This run uses the ASAP7 PDK with modified .lib files. The gates' delay, capacitance and power values were changed, so the results differ from those of the original ASAP7. The other PDK files (.lef, .gds, wire RC) are unchanged.

## config.mk

```make
export PLATFORM = asap7
export DESIGN_NAME = spi_frm_seq
export DESIGN_NICKNAME = d
export VERILOG_FILES = /design/src/rtl/spi_frm_seq.sv
export SDC_FILE = /design/constraint.sdc
export NUM_CORES = 1
export LEC_CHECK = 0
export ABC_AREA = 1
export BUFFER_PORTS_ARGS = -buffer_cell BUFx2_ASAP7_75t_R
export CAP_MARGIN = 20
export CORE_MARGIN = 2
export CORE_UTILIZATION = 25
export CORNER = TC
export DETAILED_ROUTE_END_ITERATION = 8
export PLACE_DENSITY = 0.46
export REMOVE_ABC_BUFFERS = 1
export SLEW_MARGIN = 25
export SYNTH_ARGS = -nofsm -noshare
export SYNTH_HDL_FRONTEND = slang
export SYNTH_SLANG_ARGS = --single-unit
export TC_NLDM_LIB_FILES = /design/modified/asap7sc7p5t_AO_RVT_TT_nldm_211120.lib /design/modified/asap7sc7p5t_INVBUF_RVT_TT_nldm_220122.lib /design/modified/asap7sc7p5t_OA_RVT_TT_nldm_211120.lib /design/modified/asap7sc7p5t_SIMPLE_RVT_TT_nldm_211120.lib /design/modified/asap7sc7p5t_SEQ_RVT_TT_nldm_220123.lib
export TNS_END_PERCENT = 10
```

## constraint.sdc

```tcl
# times in ps, capacitances in fF
create_clock -name i_spi_sclk -period 194 [get_ports i_spi_sclk]
set_clock_uncertainty 5 [all_clocks]
set_input_delay 29.1 -clock i_spi_sclk [delete_from_list [all_inputs] [get_ports i_spi_sclk]]
set_output_delay 29.1 -clock i_spi_sclk [all_outputs]
set_load 0.5 [all_outputs]
```

## src/rtl/spi_frm_seq.sv

```systemverilog
// SPI-clock-domain frame sequencer: splits each CSB-low window into fixed-size frames,
// hands captured frames to the core through toggles and selects the MISO source per frame.
module spi_frm_seq #(
    parameter int CMD_W       = 8,
    parameter int DATA_W      = 8,
    parameter int CRC_W       = 8,
    parameter int FRM_BIT_NUM = CMD_W + DATA_W + CRC_W,
    parameter int MAX_FRM_NUM = 4,
    parameter int CNT_W       = $clog2(FRM_BIT_NUM),
    parameter int IDX_W       = $clog2(MAX_FRM_NUM + 1)
) (
    input  logic                   i_spi_sclk,
    input  logic                   i_rst_n,
    input  logic                   i_spi_csb,
    input  logic                   i_spi_mosi,
    input  logic                   i_slv_en,
    input  logic                   i_rsp_tgl,
    input  logic [FRM_BIT_NUM-1:0] i_rsp_frm,
    input  logic [FRM_BIT_NUM-1:0] i_sts_frm,
    output logic [FRM_BIT_NUM-1:0] o_rx_frm,
    output logic                   o_rx_frm_tgl,
    output logic                   o_rsp_ack_tgl,
    output logic [IDX_W-1:0]       o_frm_idx,
    output logic [1:0]             o_phase,
    output logic [1:0]             o_miso_src,
    output logic                   o_spi_miso,
    output logic                   o_frm_len_err_tgl,
    output logic                   o_drop_tgl
);

    typedef enum logic [1:0] {SRC_NONE = 2'd0, SRC_ECHO = 2'd1, SRC_RSP = 2'd2, SRC_STS = 2'd3} miso_src_e;
    typedef enum logic [1:0] {PH_CMD = 2'd0, PH_DATA = 2'd1, PH_CRC = 2'd2} phase_e;

    localparam logic [CNT_W-1:0] LAST_BIT = CNT_W'(FRM_BIT_NUM - 1);
    localparam logic [IDX_W-1:0] MAX_IDX  = IDX_W'(MAX_FRM_NUM);

    // Window state is cleared by either reset or CSB deassertion.
    logic win_clr_n;
    assign win_clr_n = i_rst_n & ~i_spi_csb;

    logic [CNT_W-1:0]       bit_cnt_reg;
    logic [FRM_BIT_NUM-2:0] rx_sr_reg;
    logic [FRM_BIT_NUM-1:0] tx_sr_reg;
    logic [IDX_W-1:0]       frm_idx_reg;
    miso_src_e              miso_src_reg;
    logic                   win_act_reg;
    logic                   miso_reg;

    logic                   rsp_meta_reg;
    logic                   rsp_tgl_s_reg;
    logic                   rsp_ack_tgl_reg;
    logic [FRM_BIT_NUM-1:0] rx_frm_reg;
    logic                   rx_frm_tgl_reg;
    logic                   drop_tgl_reg;
    logic                   len_err_tgl_reg;
    logic                   frm_open_reg;

    logic                   frm_end;
    logic                   capture_ok;
    logic                   rsp_pend;
    logic [FRM_BIT_NUM-1:0] cand;
    logic [FRM_BIT_NUM-1:0] tx_next;
    miso_src_e              src_next;
    logic                   rsp_take;
    phase_e                 phase;

    assign frm_end    = (bit_cnt_reg == LAST_BIT);
    assign capture_ok = (frm_idx_reg < MAX_IDX);
    assign rsp_pend   = (rsp_tgl_s_reg != rsp_ack_tgl_reg);
    assign cand       = {rx_sr_reg, i_spi_mosi};

    // Source for the next frame: status when disabled, then a pending response, else echo.
    always_comb begin
        tx_next  = cand;
        src_next = SRC_ECHO;
        rsp_take = 1'b0;
        if (!i_slv_en) begin
            tx_next  = i_sts_frm;
            src_next = SRC_STS;
        end else if (rsp_pend) begin
            tx_next  = i_rsp_frm;
            src_next = SRC_RSP;
            rsp_take = 1'b1;
        end
    end

    always_comb begin
        if (bit_cnt_reg < CNT_W'(CMD_W)) begin
            phase = PH_CMD;
        end else if (bit_cnt_reg < CNT_W'(CMD_W + DATA_W)) begin
            phase = PH_DATA;
        end else begin
            phase = PH_CRC;
        end
    end

    always_ff @(posedge i_spi_sclk or negedge win_clr_n) begin
        if (!win_clr_n) begin
            bit_cnt_reg  <= '0;
            rx_sr_reg    <= '0;
            tx_sr_reg    <= '0;
            frm_idx_reg  <= '0;
            miso_src_reg <= SRC_NONE;
            win_act_reg  <= 1'b0;
        end else begin
            win_act_reg <= 1'b1;
            rx_sr_reg   <= cand[FRM_BIT_NUM-2:0];
            if (frm_end) begin
                bit_cnt_reg  <= '0;
                tx_sr_reg    <= tx_next;
                miso_src_reg <= src_next;
                if (capture_ok) begin
                    frm_idx_reg <= frm_idx_reg + 1'b1;
                end
            end else begin
                bit_cnt_reg <= bit_cnt_reg + 1'b1;
            end
        end
    end

    // State that must survive CSB: handshake toggles, last frame and the open-frame marker.
    always_ff @(posedge i_spi_sclk or negedge i_rst_n) begin
        if (!i_rst_n) begin
            rsp_meta_reg    <= 1'b0;
            rsp_tgl_s_reg   <= 1'b0;
            rsp_ack_tgl_reg <= 1'b0;
            rx_frm_reg      <= '0;
            rx_frm_tgl_reg  <= 1'b0;
            drop_tgl_reg    <= 1'b0;
            len_err_tgl_reg <= 1'b0;
            frm_open_reg    <= 1'b0;
        end else begin
            rsp_meta_reg  <= i_rsp_tgl;
            rsp_tgl_s_reg <= rsp_meta_reg;
            frm_open_reg  <= !frm_end;
            // A frame still open at the first edge of a new window was cut short.
            if (!win_act_reg && frm_open_reg) begin
                len_err_tgl_reg <= ~len_err_tgl_reg;
            end
            if (frm_end && i_slv_en) begin
                if (capture_ok) begin
                    rx_frm_reg     <= cand;
                    rx_frm_tgl_reg <= ~rx_frm_tgl_reg;
                end else begin
                    drop_tgl_reg <= ~drop_tgl_reg;
                end
            end
            if (frm_end && rsp_take) begin
                rsp_ack_tgl_reg <= rsp_tgl_s_reg;
            end
        end
    end

    always_ff @(negedge i_spi_sclk or negedge win_clr_n) begin
        if (!win_clr_n) begin
            miso_reg <= 1'b0;
        end else begin
            miso_reg <= tx_sr_reg[LAST_BIT - bit_cnt_reg];
        end
    end

    assign o_rx_frm          = rx_frm_reg;
    assign o_rx_frm_tgl      = rx_frm_tgl_reg;
    assign o_rsp_ack_tgl     = rsp_ack_tgl_reg;
    assign o_frm_idx         = frm_idx_reg;
    assign o_phase           = phase;
    assign o_miso_src        = miso_src_reg;
    assign o_spi_miso        = miso_reg;
    assign o_frm_len_err_tgl = len_err_tgl_reg;
    assign o_drop_tgl        = drop_tgl_reg;

endmodule

```

## asap7_excerpts/config.mk

```make
# From asap7/config.mk (excerpt)
# The design's config.mk overrides what is set with ?=.
export DONT_USE_CELLS          = *x1p*_ASAP7* *xp*_ASAP7*
export DONT_USE_CELLS          += SDF* ICG*
export IO_PLACER_H             ?= M4
export IO_PLACER_V             ?= M5
export PLACE_DENSITY ?= 0.60
export MIN_ROUTING_LAYER       ?= M2
export MIN_CLK_ROUTING_LAYER   ?= M4
export MAX_ROUTING_LAYER       ?= M7
```

## asap7_excerpts/tech.lef

```lef
# From asap7/lef/asap7_tech_1x_201209.lef (excerpt)
LAYER M2
  TYPE ROUTING ;
  DIRECTION HORIZONTAL ;
  WIDTH 0.018 ;
  PITCH 0.045 0.036 ;
END M2
LAYER M3
  TYPE ROUTING ;
  DIRECTION VERTICAL ;
  PITCH 0.036 ;
  WIDTH 0.018 ;
END M3
LAYER M4
  TYPE ROUTING ;
  DIRECTION HORIZONTAL ;
  PITCH 0.048 ;
  WIDTH 0.024 ;
END M4
LAYER M5
  TYPE ROUTING ;
  DIRECTION VERTICAL ;
  PITCH 0.048 ;
  WIDTH 0.024 ;
END M5
LAYER M6
  TYPE ROUTING ;
  DIRECTION HORIZONTAL ;
  PITCH 0.064 ;
  WIDTH 0.032 ;
END M6
LAYER M7
  TYPE ROUTING ;
  DIRECTION VERTICAL ;
  PITCH 0.064 ;
  WIDTH 0.032 ;
  TYPE ROUTING ;
  DIRECTION VERTICAL ;
END M7
# From asap7/lef/asap7sc7p5t_28_R_1x_220121a.lef (excerpt)
SITE asap7sc7p5t
  CLASS CORE ;
  SIZE 0.054 BY 0.270 ;
END asap7sc7p5t
```

## asap7_excerpts/setRC.tcl

```tcl
# From asap7/setRC.tcl (excerpt)
# kohm/um and fF/um, for estimates until the routed wires are extracted.
set_layer_rc -layer M2 -resistance 4.62311E-02 -capacitance 1.84542E-01
set_layer_rc -layer M3 -resistance 3.63251E-02 -capacitance 1.53955E-01
set_layer_rc -layer M4 -resistance 2.03083E-02 -capacitance 1.89434E-01
set_layer_rc -layer M5 -resistance 1.93005E-02 -capacitance 1.71593E-01
set_layer_rc -layer M6 -resistance 1.18619E-02 -capacitance 1.76146E-01
set_layer_rc -layer M7 -resistance 1.25311E-02 -capacitance 1.47030E-01
set_wire_rc -signal -resistance 3.23151E-02 -capacitance 1.73323E-01
set_wire_rc -clock -resistance 5.13971E-02 -capacitance 1.44549E-01
```

## asap7_excerpts/modified/cells.lib

```liberty
/* modified .lib: these are not the original PDK's values */
/* Excerpt of the modified library that the flow read. It holds, for a selection of cell families,
   the type with the most total area after synthesis of run 1. The tables are samples, cut to their
   first index points. All files have the units and conditions of the first. Everything else is left
   out. */
/* /design/modified/asap7sc7p5t_AO_RVT_TT_nldm_211120.lib (modified) */
library (asap7sc7p5t_AO_RVT_TT_nldm_211120) {
  delay_model : table_lookup;
  capacitive_load_unit (1,ff);
  leakage_power_unit : "1pW";
  time_unit : "1ps";
  voltage_unit : "1V";
  nom_voltage : 0.7;
  lu_table_template (delay_template_7x7_x1) {
    variable_1 : input_net_transition;
    variable_2 : total_output_net_capacitance;
  }
  power_lut_template (power_template_7x7_x1) {
    variable_1 : input_transition_time;
    variable_2 : total_output_net_capacitance;
  }
  cell (AOI21x1_ASAP7_75t_R) {
    area : 0.11664;
    leakage_power () {
      value : 101.567;
    }
    pin (Y) {
      direction : output;
      function : "(!A1 * !B) + (!A2 * !B)";
      timing () {
        related_pin : "A1";
        timing_sense : negative_unate;
        timing_type : combinational;
        cell_rise (delay_template_7x7_x1) {
          index_1 ("5, 10, 20");
          index_2 ("0.36, 0.72, 1.44");
          values ( \
            "6.16799, 7.32148, 9.5379", \
            "7.10947, 8.25202, 10.4817", \
            "8.51422, 9.88965, 12.3674" \
          );
        }
      }
      internal_power () {
        related_pin : "B";
        when : "(!A1 * !A2)";
        rise_power (power_template_7x7_x1) {
          index_1 ("5, 10");
          index_2 ("0.36, 0.72");
          values ( \
            "0.195316, 0.198355", \
            "0.190892, 0.194672" \
          );
        }
      }
    }
    pin (A1) {
      direction : input;
      capacitance : 1.24602;
      rise_capacitance : 1.23069;
      fall_capacitance : 1.24602;
    }
    pin (A2) {
      direction : input;
      capacitance : 1.07888;
      rise_capacitance : 1.07888;
      fall_capacitance : 1.07796;
    }
    pin (B) {
      direction : input;
      capacitance : 1.27049;
      rise_capacitance : 1.27049;
      fall_capacitance : 1.26829;
    }
  }
}
/* /design/modified/asap7sc7p5t_INVBUF_RVT_TT_nldm_220122.lib (modified) */
library (asap7sc7p5t_INVBUF_RVT_TT_nldm_211120) {
  lu_table_template (delay_template_7x7_x1) {
    variable_1 : input_net_transition;
    variable_2 : total_output_net_capacitance;
  }
  cell (BUFx2_ASAP7_75t_R) {
    area : 0.0729;
    leakage_power () {
      value : 85.9484;
    }
    pin (Y) {
      direction : output;
      function : "A";
      timing () {
        related_pin : "A";
        timing_sense : positive_unate;
        timing_type : combinational;
        cell_rise (delay_template_7x7_x1) {
          index_1 ("5, 10, 20");
          index_2 ("1.44, 2.88, 5.76");
          values ( \
            "10.1121, 12.0919, 15.6595", \
            "11.1735, 13.1117, 16.7447", \
            "13.1025, 15.0538, 18.6057" \
          );
        }
      }
    }
    pin (A) {
      direction : input;
      capacitance : 0.512908;
      rise_capacitance : 0.512908;
      fall_capacitance : 0.512861;
    }
  }
  cell (INVx1_ASAP7_75t_R) {
    area : 0.04374;
    leakage_power () {
      value : 53.7167;
    }
    pin (Y) {
      direction : output;
      function : "!A";
      timing () {
        related_pin : "A";
        timing_sense : negative_unate;
        timing_type : combinational;
        cell_rise (delay_template_7x7_x1) {
          index_1 ("5, 10, 20");
          index_2 ("0.72, 1.44, 2.88");
          values ( \
            "7.04529, 10.0381, 15.887", \
            "8.87335, 11.8482, 17.6592", \
            "11.8251, 15.574, 21.5879" \
          );
        }
      }
    }
    pin (A) {
      direction : input;
      capacitance : 0.545537;
      rise_capacitance : 0.545537;
      fall_capacitance : 0.545289;
    }
  }
}
/* /design/modified/asap7sc7p5t_SIMPLE_RVT_TT_nldm_211120.lib (modified) */
library (asap7sc7p5t_SIMPLE_RVT_TT_nldm_211120) {
  lu_table_template (delay_template_7x7_x1) {
    variable_1 : input_net_transition;
    variable_2 : total_output_net_capacitance;
  }
  power_lut_template (power_template_7x7_x1) {
    variable_1 : input_transition_time;
    variable_2 : total_output_net_capacitance;
  }
  cell (AND2x2_ASAP7_75t_R) {
    area : 0.08748;
    leakage_power () {
      value : 100.357;
    }
    pin (Y) {
      direction : output;
      function : "(A * B)";
      timing () {
        related_pin : "A";
        timing_sense : positive_unate;
        timing_type : combinational;
        cell_rise (delay_template_7x7_x1) {
          index_1 ("5, 10, 20");
          index_2 ("1.44, 2.88, 5.76");
          values ( \
            "19.033, 22.5426, 28.6403", \
            "20.2194, 23.7184, 29.8396", \
            "22.4805, 25.9736, 32.0792" \
          );
        }
      }
    }
    pin (A) {
      direction : input;
      capacitance : 0.468826;
      rise_capacitance : 0.468826;
      fall_capacitance : 0.456;
    }
    pin (B) {
      direction : input;
      capacitance : 0.510532;
      rise_capacitance : 0.510244;
      fall_capacitance : 0.510532;
    }
  }
  cell (NAND2x1_ASAP7_75t_R) {
    area : 0.08748;
    leakage_power () {
      value : 97.622;
    }
    pin (Y) {
      direction : output;
      function : "(!A) + (!B)";
      timing () {
        related_pin : "A";
        timing_sense : negative_unate;
        timing_type : combinational;
        cell_rise (delay_template_7x7_x1) {
          index_1 ("5, 10");
          index_2 ("0.72, 1.44, 2.88");
          values ( \
            "6.22626, 8.00478, 11.4737", \
            "7.2555, 9.0924, 12.5497" \
          );
        }
      }
      internal_power () {
        related_pin : "B";
        rise_power (power_template_7x7_x1) {
          index_1 ("5, 10");
          index_2 ("0.72, 1.44, 2.88");
          values ( \
            "0.120215, 0.124997, 0.12887", \
            "0.115486, 0.119232, 0.123566" \
          );
        }
      }
    }
    pin (A) {
      direction : input;
      capacitance : 0.940674;
      rise_capacitance : 0.940674;
      fall_capacitance : 0.906272;
    }
    pin (B) {
      direction : input;
      capacitance : 0.940814;
      rise_capacitance : 0.939401;
      fall_capacitance : 0.940814;
    }
  }
  cell (NOR2x1_ASAP7_75t_R) {
    area : 0.08748;
    leakage_power () {
      value : 95.1928;
    }
    pin (Y) {
      direction : output;
      function : "(!A * !B)";
      timing () {
        related_pin : "A";
        timing_sense : negative_unate;
        timing_type : combinational;
        cell_rise (delay_template_7x7_x1) {
          index_1 ("5, 10, 20");
          index_2 ("0.72, 1.44");
          values ( \
            "6.17244, 8.03836", \
            "7.17242, 9.05307", \
            "8.76012, 10.8528" \
          );
        }
      }
    }
    pin (A) {
      direction : input;
      capacitance : 1.19162;
      rise_capacitance : 1.14685;
      fall_capacitance : 1.19162;
    }
    pin (B) {
      direction : input;
      capacitance : 1.21044;
      rise_capacitance : 1.21044;
      fall_capacitance : 1.2075;
    }
  }
  cell (OR4x1_ASAP7_75t_R) {
    area : 0.10206;
    leakage_power () {
      value : 81.7207;
    }
    pin (Y) {
      direction : output;
      function : "(A) + (B) + (C) + (D)";
      timing () {
        related_pin : "A";
        timing_sense : positive_unate;
        timing_type : combinational;
        cell_rise (delay_template_7x7_x1) {
          index_1 ("5, 10, 20");
          index_2 ("0.72, 1.44");
          values ( \
            "10.1224, 12.4216", \
            "11.3935, 13.682", \
            "13.5797, 15.8695" \
          );
        }
      }
    }
    pin (A) {
      direction : input;
      capacitance : 0.554443;
      rise_capacitance : 0.554443;
      fall_capacitance : 0.551023;
    }
    pin (B) {
      direction : input;
      capacitance : 0.513225;
      rise_capacitance : 0.503199;
      fall_capacitance : 0.513225;
    }
    pin (C) {
      direction : input;
      capacitance : 0.509433;
      rise_capacitance : 0.499437;
      fall_capacitance : 0.509433;
    }
    pin (D) {
      direction : input;
      capacitance : 0.527526;
      rise_capacitance : 0.515957;
      fall_capacitance : 0.527526;
    }
  }
  cell (TIEHIx1_ASAP7_75t_R) {
    area : 0.04374;
    leakage_power () {
      value : 0.63132;
    }
    pin (H) {
      direction : output;
      function : "1";
    }
  }
  cell (XOR2x2_ASAP7_75t_R) {
    area : 0.16038;
    leakage_power () {
      value : 291.94;
    }
    pin (Y) {
      direction : output;
      function : "(A * !B) + (!A * B)";
      timing () {
        related_pin : "A";
        timing_sense : positive_unate;
        timing_type : combinational;
        when : "!B";
        cell_rise (delay_template_7x7_x1) {
          index_1 ("5, 10, 20");
          index_2 ("1.44, 2.88, 5.76");
          values ( \
            "19.9337, 23.3144, 29.1083", \
            "20.9776, 24.3559, 30.1497", \
            "22.9131, 26.2757, 32.0493" \
          );
        }
      }
    }
    pin (A) {
      direction : input;
      capacitance : 0.930045;
      rise_capacitance : 0.847538;
      fall_capacitance : 0.930045;
    }
    pin (B) {
      direction : input;
      capacitance : 0.981751;
      rise_capacitance : 0.981751;
      fall_capacitance : 0.97398;
    }
  }
}
/* /design/modified/asap7sc7p5t_SEQ_RVT_TT_nldm_220123.lib (modified) */
library (asap7sc7p5t_SEQ_RVT_TT_nldm_220123) {
  lu_table_template (delay_template_7x7) {
    variable_1 : input_net_transition;
    variable_2 : total_output_net_capacitance;
  }
  power_lut_template (passive_power_template_7x1) {
    variable_1 : input_transition_time;
  }
  cell (DFFASRHQNx1_ASAP7_75t_R) {
    area : 0.37908;
    leakage_power () {
      value : 245.272;
    }
    pin (QN) {
      direction : output;
      function : "IQN";
      timing () {
        related_pin : "CLK";
        timing_sense : non_unate;
        timing_type : rising_edge;
        cell_rise (delay_template_7x7) {
          index_1 ("5, 10");
          index_2 ("0.72, 1.44, 2.88");
          values ( \
            "42.0545, 46.3075, 53.3013", \
            "43.4688, 47.7204, 54.7189" \
          );
        }
      }
    }
    pin (CLK) {
      direction : input;
      capacitance : 0.402722;
      rise_capacitance : 0.402722;
      fall_capacitance : 0.401154;
      internal_power () {
        when : "(!D * !RESETN * !SETN * !QN)";
        rise_power (passive_power_template_7x1) {
          index_1 ("5, 10, 20");
          values ( \
            "0.205601, 0.203363, 0.199606" \
          );
        }
      }
    }
    pin (D) {
      direction : input;
      capacitance : 0.488661;
      rise_capacitance : 0.488661;
      fall_capacitance : 0.486117;
    }
    pin (RESETN) {
      direction : input;
      capacitance : 0.643617;
      rise_capacitance : 0.643617;
      fall_capacitance : 0.641472;
    }
    pin (SETN) {
      direction : input;
      capacitance : 0.939122;
      rise_capacitance : 0.937199;
      fall_capacitance : 0.939122;
    }
    ff (IQN,IQNN) {
      clear : "!SETN";
      clocked_on : "CLK";
      next_state : "!D";
      preset : "!RESETN";
    }
  }
}
```

Results with the modified .lib:
Use of the excerpt's cells after synthesis of run 1
instances and area
  cell type         count  total area (sq um)
  DFFASRHQNx1       90     34.117
  NAND2x1           86     7.523
  AOI21x1           62     7.232
  INVx1             89     3.893
  AND2x2            31     2.712
  OR4x1             25     2.552
  NOR2x1            16     1.400
  BUFx2             18     1.312
  XOR2x2            6      0.962
  TIEHIx1           1      0.044
  other types (14)  79     10.396
  total             503    72.142

Results with the modified .lib:
==> flow_summary_export.csv, run 1 <==
group,metric,value,unit
outcome,status,"complete, but fails checks",
outcome,violations,"setup timing",
die,pin_count,90,
power,leakagePower,55.8,nW
layout,fillers,1407,
synth,yosysSeqAreaShare,0.473,
grt,grt.overflow.total,0,
layout,layout_common_cells,"102 x BUFx2, 91 x TIEHIx1, 90 x DFFASRHQNx1, 87 x INVx1, 81 x NAND2x1",
setup_path,cp_slowest_cell,"DFFASRHQNx1",
power,power.density,9360,mW/mm²
synth,synthTopCellsByArea,"DFFASRHQNx1 47%, NAND2x1 10%, AOI21x1 10%, NAND3x1 6.7%, INVx1 5.4%",
sta,maxSlewHeadroom,0.632,
sta,timing.final.ws_setup,-51.5,ps
layout,fin_nets,801,
synth,yosysWarnings,1,
synth,yosysTopAreaCell,"DFFASRHQNx1",
power,combPwrFrac,0.244,
power,p_sw,0.000335,W
cts,htree_num_levels,3,
setup_path,cp.arrival,211,ps
grt,grt_pass1_wl,2760,µm
cts,cts_tree,"built",
power,p_seq_frac,0.432,
placement,io_buffers,89,
routing,ant_nets,0,
layout,finalNonFillerCells,876,
sta,holdWs,1.70,ps
routing,wl_m3,869,µm
layout,layout-drive-gt1-share,0.334,
routing,wl_per_cell,2.08,µm
cts,clkTransAtPathRegs,15,ps
power,p_total,0.000886,W
synth,synth-seq-cells,90,
die,fp.dieH,21.0,µm
setup_path,crit_type,"flop to primary output",
die,die_x,21.0,µm
cts,clockRootBuffer,"BUFx4",
placement,place_hpwl,1370,µm
placement,globalplace.congestion,0.528,
placement,placed_cells,833,
layout,syn2layout_area_growth,31.3,%
synth,netlist_area,72.1,µm²
sta,tightest_slew,118,ps
setup_path,cp_cell_sequence,"INVx1 -> BUFx3",
cts,worstSkewPairLatency,37,ps
flow_run,drv_cap,0,
sta,rsz0062_at_grt,"true",
sta,final_max_slew_viol_count,0,
routing,vias,5107,
setup_path,cp_top_family,"flip-flops",
die,initial_core_util,0.255,
routing,vias_per_cell,5.83,
die,core,283,µm²
cts,cts_sinks,90,
routing,drt-pass1-iter-count,4,
setup_path,cp_slowest_stage_delay,46,ps
grt,gr-usage-all-layers,0.0508,
power,intPower,0.000551,W
routing,drc,0,
sta,hold_viol,0,
min_path,min_path_type,"input port to flop",
setup_path,cp-end-kind,"primary output",
sta,setup_viol,6,
layout,layout_commonest_cell,"BUFx2",
routing,wl_m2,741,µm
synth,syn_avg_cell_area,0.143,µm²
synth,yosys.area.top_type_share,0.473,
routing,wl_m4,118,µm
routing,drt_iter0_markers,79,
setup_path,worst_setup_path_start_kind,"flop",
setup_path,critPathMaxFanout,1,
power,p_clk_frac,0.324,
synth,ys_types,24,
layout,diodes,0,
synth,syn_inst,503,
placement,pre_cts_slack,-42.8,ps
power,ir_worst_vdd,2.71,mV
grt,grt_pass1_vias,4987,
power,swShare,0.378,
die,die_area,440,µm²
grt,grt_max_degree,59,
cts,cts_made_buffers,9,
setup_path,required,160,ps
die,rows,62,
routing,routed_wirelength,1820,µm
setup_path,critPathBufInv,2,
cts,cts.path.max_buffers,2,
==> path summary, 6_finish.rpt <==
kind                           startpoint             to  slack (ps)  depth (start not counted)
hold reg to reg              rsp_meta_reg  rsp_tgl_s_reg          34                          1
min in group asynchronous         i_rst_n   o_rx_frm_tgl           2                          3
max in group asynchronous         i_rst_n     o_spi_miso          80                          4
setup reg to reg           bit_cnt_reg[0]     o_spi_miso         -35                          7
setup / recovery               o_spi_miso     o_spi_miso         -52                          2
hold / removal              i_rsp_frm[20]  tx_sr_reg[20]           2                          3
==> what timing repair did <==
action                                  CTS  global route
endpoints found under the hold margin    36             4
hold buffers                             11             4
gates cloned                              1             1
gates resized for setup                  21            21
setup buffers                             7             5
pin swaps                                 1             9
endpoints found under the setup margin   57            51
==> tightest hold or removal path, delay by kind of cell <==
kind | cells | cell delay, ps
buffers and inverters | 1 | 9
AOI/OAI and AO/OA | 2 | 16
==> stage by stage <==
stage,setup TNS (ps),cell area (µm²),utilization
global route,-331,94.7,0.335
CTS,-119,93.2,0.329
detailed placement,-973,89.0,0.315
floorplan,-6940,73.9,-
finish,-101,94.7,0.335
global placement,-944,89.0,0.315
==> cell usage after synthesis <==
library cell	n
NAND2x2	12
BUFx2	18
OR3x1	14
NAND3x1	30
XNOR2x2	1
BUFx6f	2
AOI22x1	1
TIEHIx1	1
DFFASRHQNx1	90
AOI21x1	62
NOR2x2	1
NOR2x1	16
AND2x4	1
INVx4	2
BUFx4f	3
AO21x1	6
AND2x2	31
BUFx3	3
NAND2x1	86
INVx1	89
XOR2x2	6
INVx2	2
OR4x1	25
NOR3x2	1
==> logic make-up (layout without fill, tap and decap cells) <==
family,after synthesis,count (layout),synth area share
AOI/OAI and AO/OA,69,69,0.110
buffers and inverters,119,278,0.0887
and+or+nand+nor,217,217,0.313
other,1,91,0.000606
xor gates and xnor gates,7,7,0.0156
DFF,90,90,0.473
==> layout make-up <==
type / count / area (µm²) / share of cell area
clock inverters: 6 / 0.481 / 0.00508
flip-flops and latches: 90 / 34.1 / 0.360
repair buffers: 169 / 14.9 / 0.157
tie cells: 91 / 3.98 / 0.0420
multi-input cells: 293 / 32.2 / 0.340
inverters: 92 / 4.20 / 0.0443
clock buffers: 11 / 1.27 / 0.0134
well taps: 124 / 3.62 / 0.0382
==> metal layers <==
metal / vias up / track usage / share of wire
M7: - / 0 / 0
M6: 0 / 0 / 0
M5: 0 / 0.0201 / 0.052
M4: 75 / 0.0177 / 0.065
M3: 198 / 0.101 / 0.48
M2: 2881 / 0.110 / 0.41
M1: 1953 / - / -
==> power by group through the flow <==
stage	Combinational, W	Sequential, W	Clock [W]
2_1_floorplan	0.000133	0.000388	0.00000167
4_1_cts	0.000218	0.000383	0.000296
6_report	0.000216	0.000383	0.000287
3_5_place_dp	0.000213	0.000389	0.00000167
3_3_place_gp	0.000212	0.000390	0.00000167
5_1_grt	0.000234	0.000385	0.000313
Note: power is estimated with default switching activity, not from simulation.
==> inputs of run 2 (changes only) <==
--- a/config.mk
+++ b/config.mk
@@ -12,7 +12,9 @@
 export CORE_UTILIZATION = 25
 export CORNER = TC
 export DETAILED_ROUTE_END_ITERATION = 8
+export MAX_ROUTING_LAYER = M5
 export PLACE_DENSITY = 0.46
+export RECOVER_POWER = 25
 export REMOVE_ABC_BUFFERS = 1
 export SLEW_MARGIN = 25
 export SYNTH_ARGS = -nofsm -noshare
Results with the modified .lib:
==> run 2 against run 1 <==
Net effect: the run still ends with setup timing unresolved; flip-flop and latch count unchanged; clock power up 1%; utilization up 0.24 points; first-iteration DRC count up 2.5%; count of clock-buffer cells in the layout unchanged.
==> flow_summary_export.csv, run 2 (synthesized netlist as in run 1, its figures left out) <==
group,metric,value,unit
min_path,whs_path_depth,4,
sta,timing.setup.tns,-94.7,ps
die,pin_count,90,
cts,worstSkewPairLatency,38,ps
cts,cts_sinks,90,
placement,place_hpwl,1370,µm
cts,cts.path.max_buffers,2,
setup_path,r2r_cells,8,
sta,timing.final.ws_setup,-53.4,ps
cts,htree_num_levels,3,
setup_path,cp.arrival,213,ps
setup_path,r2r-start,"bit_cnt_reg[0]",
layout,syn2layout_area_growth,32.2,%
cts,clkTransAtPathRegs,16,ps
outcome,violations,"setup timing",
routing,wl_m2,745,µm
power,ir_worst_vdd,2.62,mV
grt,grt.overflow.total,0,
placement,io_buffers,89,
die,rows,62,
outcome,status,"complete, but fails checks",
cts,cts_made_buffers,9,
layout,fin_nets,811,
setup_path,cp_slowest_stage_delay,47,ps
layout,layout-drive-gt1-share,0.343,
min_path,hold_start,"i_rsp_frm[8]",
cts,cts_tree,"built",
min_path,whs_endpoint,"tx_sr_reg[8]",
layout,final_util,0.337,
grt,grt_pass1_wl,2730,µm
setup_path,startpoint,"o_spi_miso",
sta,tightest_slew,152,ps
layout,diodes,0,
flow_run,drv_cap,0,
setup_path,crit_type,"flop to primary output",
setup_path,worst_setup_path_start_kind,"flop",
routing,wl_m4,125,µm
routing,drt-pass1-iter-count,4,
die,die_x,21.0,µm
routing,routed_wirelength,1860,µm
die,core,283,µm²
setup_path,required,160,ps
layout,fillers,1427,
sta,holdWs,4.80,ps
grt,grt_pass1_vias,5005,
setup_path,cp-end-kind,"primary output",
sta,rsz0062_at_grt,"true",
power,power.density,9340,mW/mm²
die,die_area,440,µm²
power,leakagePower,56.4,nW
routing,drc,0,
setup_path,critPathMaxFanout,1,
die,fp.dieH,21.0,µm
cts,clockRootBuffer,"BUFx4",
min_path,min_path_type,"input port to flop",
setup_path,cp_cell_sequence,"INVx1 -> BUFx3",
sta,setup_viol,7,
sta,maxSlewHeadroom,0.524,
layout,layout_commonest_cell,"BUFx2",
placement,pre_cts_slack,-43.1,ps
routing,drt_iter0_markers,81,
routing,vias_per_cell,5.72,
routing,ant_nets,0,
routing,vias,5072,
sta,final_max_slew_viol_count,0,
setup_path,r2r_end,"o_spi_miso",
routing,wl_per_cell,2.09,µm
layout,layout_common_cells,"105 x BUFx2, 91 x TIEHIx1, 90 x DFFASRHQNx1, 87 x INVx1, 82 x NAND2x1",
grt,grt_max_degree,59,
routing,wl_m3,879,µm
setup_path,reg2reg_slack,-35,ps
placement,globalplace.congestion,0.567,
grt,gr-usage-all-layers,0.0660,
setup_path,cp_slowest_cell,"DFFASRHQNx1",
die,initial_core_util,0.255,
sta,hold_viol,0,
[run 2: cell types whose count changed in the layout (fill, tap and decap cells not counted), moves of 2 or more]
| cell | previous run | this run |
|---|---|---|
| BUFx12f | 4 | 2 |
| BUFx2 | 102 | 105 |
| BUFx3 | 48 | 52 |
| BUFx4f | 1 | 4 |
[run 2: worst max path at each step]
stage | end | cells after the start
2_1_floorplan | o_miso_src[1] | 4
3_3_place_gp | o_spi_miso | 7
3_5_place_dp | o_spi_miso | 7
4_1_cts | o_spi_miso | 2
5_1_grt | o_spi_miso | 2
6_report | o_spi_miso | 2
[run 2: metrics by stage]
| step | power (W) | area, µm² | std cells |
|---|---|---|---|
| finish | 0.000891 | 95.4 | 886 |
| detailed placement | 0.000604 | 89.0 | 833 |
| floorplan | 0.000522 | 73.9 | 567 |
| global placement | 0.000603 | 89.0 | 833 |
| CTS | 0.000900 | 93.5 | 872 |
| global route | 0.000932 | 95.4 | 886 |
[run 2: what timing repair did]
item                                    4_1_cts  5_1_grt
gates cloned                                  1        2
hold buffers                                 13        3
endpoints found under the hold margin        38        3
gates resized for setup                      21       20
endpoints found under the setup margin       57       51
setup buffers                                 9       12
pin swaps                                     2        8
[run 2: critical path: cells and delay by family (launching register included)]
kind                   cells  cell delay [ps]
DFF                        1               47
buffers and inverters      2               22
[run 2: cell type report]
cell class	count	area (µm²)	share of cell area
clock buffer	11	1.27	0.0133
clock inverter	6	0.481	0.00504
inverter	92	4.17	0.0437
multi-input combinational	293	32.2	0.338
sequential	90	34.1	0.358
tap	124	3.62	0.0379
tie	91	3.98	0.0417
timing repair buffer	179	15.5	0.163
[run 2: metal layers]
metal  up-vias  track usage  part of all wire
M1        1973            -                 -
M2        2835        0.111              0.40
M3         191       0.0990              0.47
M4          73       0.0174             0.067
M5           0       0.0214             0.056
M6           0            -                 0
M7           -            -                 0
[run 2: report_power, final]
group / total (W) / internal (W) / switching, W
clock: 0.000291 / 0.000105 / 0.000186
sequential: 0.000383 / 0.000359 / 0.0000239
combinational: 0.000217 / 0.0000870 / 0.000130
==> inputs of run 3 (changes only) <==
==> constraint.sdc (replaced) <==
# times in ps, capacitances in fF
create_clock -name i_spi_sclk -period 194 [get_ports i_spi_sclk]
set_clock_uncertainty 5 [all_clocks]
set_input_delay 9.7 -clock i_spi_sclk [delete_from_list [all_inputs] [get_ports i_spi_sclk]]
set_output_delay 9.7 -clock i_spi_sclk [all_outputs]
set_load 0.5 [all_outputs]
Results with the modified .lib:
==> run 3 against run 2 <==
Net effect: the run still ends with setup timing unresolved; first-iteration DRC count fell by 25%; cell area rose by 5.5%; sequential share of layout area fell by 1.9 points; register-to-register slack got worse by 6 ps; utilization rose by 1.9 points; clock power rose by 13%; routed wire length fell by 0.86%; flip-flop and latch count did not move; critical path depth rose by 5; setup slack improved by 12 ps; sequential power barely moved; count of clock-buffer cells in the layout rose by 3; largest cell class unchanged; highest routed layer unchanged.
==> flow_summary_export.csv, run 3 (synthesized netlist as in run 1, its figures left out) <==
group,metric,value,unit
outcome,status,"complete, but fails checks",
outcome,violations,"setup timing",
layout,syn2layout_area_growth,39.6,%
setup_path,worst_setup_path_start_kind,"flop",
layout,finalNonFillerCells,952,
routing,drt_iter0_markers,61,
min_path,hold_start,"i_rsp_frm[23]",
layout,final_util,0.356,
die,fp.dieH,21.0,µm
power,intPower,0.000620,W
sta,rsz0062_at_grt,"true",
setup_path,required,122,ps
power,leakagePower,59.7,nW
placement,io_buffers,89,
power,power.density,9450,mW/mm²
layout,layout_commonest_cell,"BUFx2",
placement,place_hpwl,1360,µm
sta,maxSlewHeadroom,0.485,
setup_path,r2r-start,"bit_cnt_reg[0]",
grt,grt_pass1_vias,5297,
setup_path,crit_type,"flop to flop",
sta,final_max_slew_viol_count,0,
setup_path,critPathMaxFanout,6,
routing,wl_per_cell,1.93,µm
cts,cts.path.max_buffers,2,
die,initial_core_util,0.255,
layout,layout-drive-gt1-share,0.396,
sta,timing.setup.tns,-262,ps
flow_run,drv_cap,0,
power,ir_worst_vdd,4.00,mV
setup_path,startpoint,"bit_cnt_reg[0]",
power,p_clk_frac,0.345,
layout,layout_common_cells,"175 x BUFx2, 91 x TIEHIx1, 90 x DFFASRHQNx1, 87 x INVx1, 82 x NAND2x1",
routing,vias,5378,
grt,grt_max_degree,59,
cts,clkTransAtPathRegs,15,ps
grt,grt.overflow.total,0,
die,die_x,21.0,µm
die,rows,62,
min_path,min_path_type,"input port to flop",
routing,vias_per_cell,5.65,
power,swShare,0.349,
grt,grt_pass1_wl,2800,µm
routing,ant_nets,0,
cts,worstSkewPairLatency,37,ps
die,die_area,440,µm²
routing,drt-pass1-iter-count,4,
grt,gr-usage-all-layers,0.0664,
sta,timing.final.ws_setup,-41.1,ps
die,core,283,µm²
power,p_sw,0.000332,W
die,pin_count,90,
cts,htree_num_levels,3,
cts,cts_made_buffers,9,
power,p_total,0.000952,W
power,combPwrFrac,0.252,
routing,drc,0,
setup_path,cp.arrival,164,ps
sta,hold_viol,0,
placement,placed_cells,832,
setup_path,cp-end-kind,"flop",
cts,cts_sinks,90,
cts,cts_tree,"built",
sta,setup_viol,43,
routing,routed_wirelength,1840,µm
sta,tightest_slew,165,ps
cts,clockRootBuffer,"BUFx4",
layout,fin_nets,877,
power,p_seq_frac,0.403,
layout,diodes,0,
layout,fillers,1434,
placement,globalplace.congestion,0.562,
## run 3: changes by cell type in the layout (fill, tap and decap cells not counted), sizes merged
cell,change
INV,-3
BUF,+69
## run 3: critical path, stage by stage, from the launching register on
cell         delay, ps
DFFASRHQNx1         56
BUFx3               18
BUFx3               13
NAND2x1              7
NAND3x1              7
NAND3x1             11
NAND3x1              7
NAND3x1              6
## run 3: final timing paths
kind | slack, ps | to | cells after the start
setup / recovery | -41 | o_spi_miso | 7
setup reg to reg | -41 | o_spi_miso | 7
hold / removal | 1 | tx_sr_reg[23] | 5
hold reg to reg | 34 | rsp_tgl_s_reg | 1
max in group asynchronous | 100 | o_spi_miso | 4
min in group asynchronous | 8 | o_rx_frm[12] | 5
## run 3: final cells by class
class,instances,area (µm²),share of cell area
Tap cell,124,3.62,0.0359
Multi-Input combinational cell,293,32.3,0.321
Sequential cell,90,34.1,0.339
Inverter,92,4.17,0.0414
Timing Repair Buffer,245,20.4,0.203
Clock buffer,14,1.91,0.0190
Clock inverter,3,0.190,0.00188
Tie cell,91,3.98,0.0395
## run 3: power by group through the flow
stage                 clock, W  sequential (W)  combinational [W]
floorplan           0.00000167        0.000388           0.000133
global placement    0.00000167        0.000390           0.000212
detailed placement  0.00000167        0.000390           0.000213
CTS                   0.000337        0.000383           0.000241
global route          0.000354        0.000386           0.000259
finish                0.000328        0.000383           0.000240
## run 3: timing repair
action,CTS,global route
hold endpoints to repair,63,0
resized for setup,9,21
hold buffers,83,0
pin swaps,1,9
setup buffers,3,15
endpoints found under the setup margin,56,52
gates cloned,0,3
## run 3: per-stage QoR
stage	area [µm²]	setup slack, ps	hold WS, ps
6_report	101	-41.1	1.32
5_1_grt	101	-46.0	0.220
4_1_cts	97.8	-41.5	0.0630
3_5_place_dp	89.1	-47.3	5.49
3_3_place_gp	89.1	-45.1	5.41
2_1_floorplan	73.9	-136	-12.7
## run 3: per-layer routing
metal | vias up | wire length (µm) | GRT usage
M7 | - | 0 | -
M6 | 0 | 0 | -
M5 | 0 | 99 | 0.0206
M4 | 68 | 105 | 0.0148
M3 | 201 | 888 | 0.0997
M2 | 3004 | 746 | 0.114
M1 | 2105 | - | -
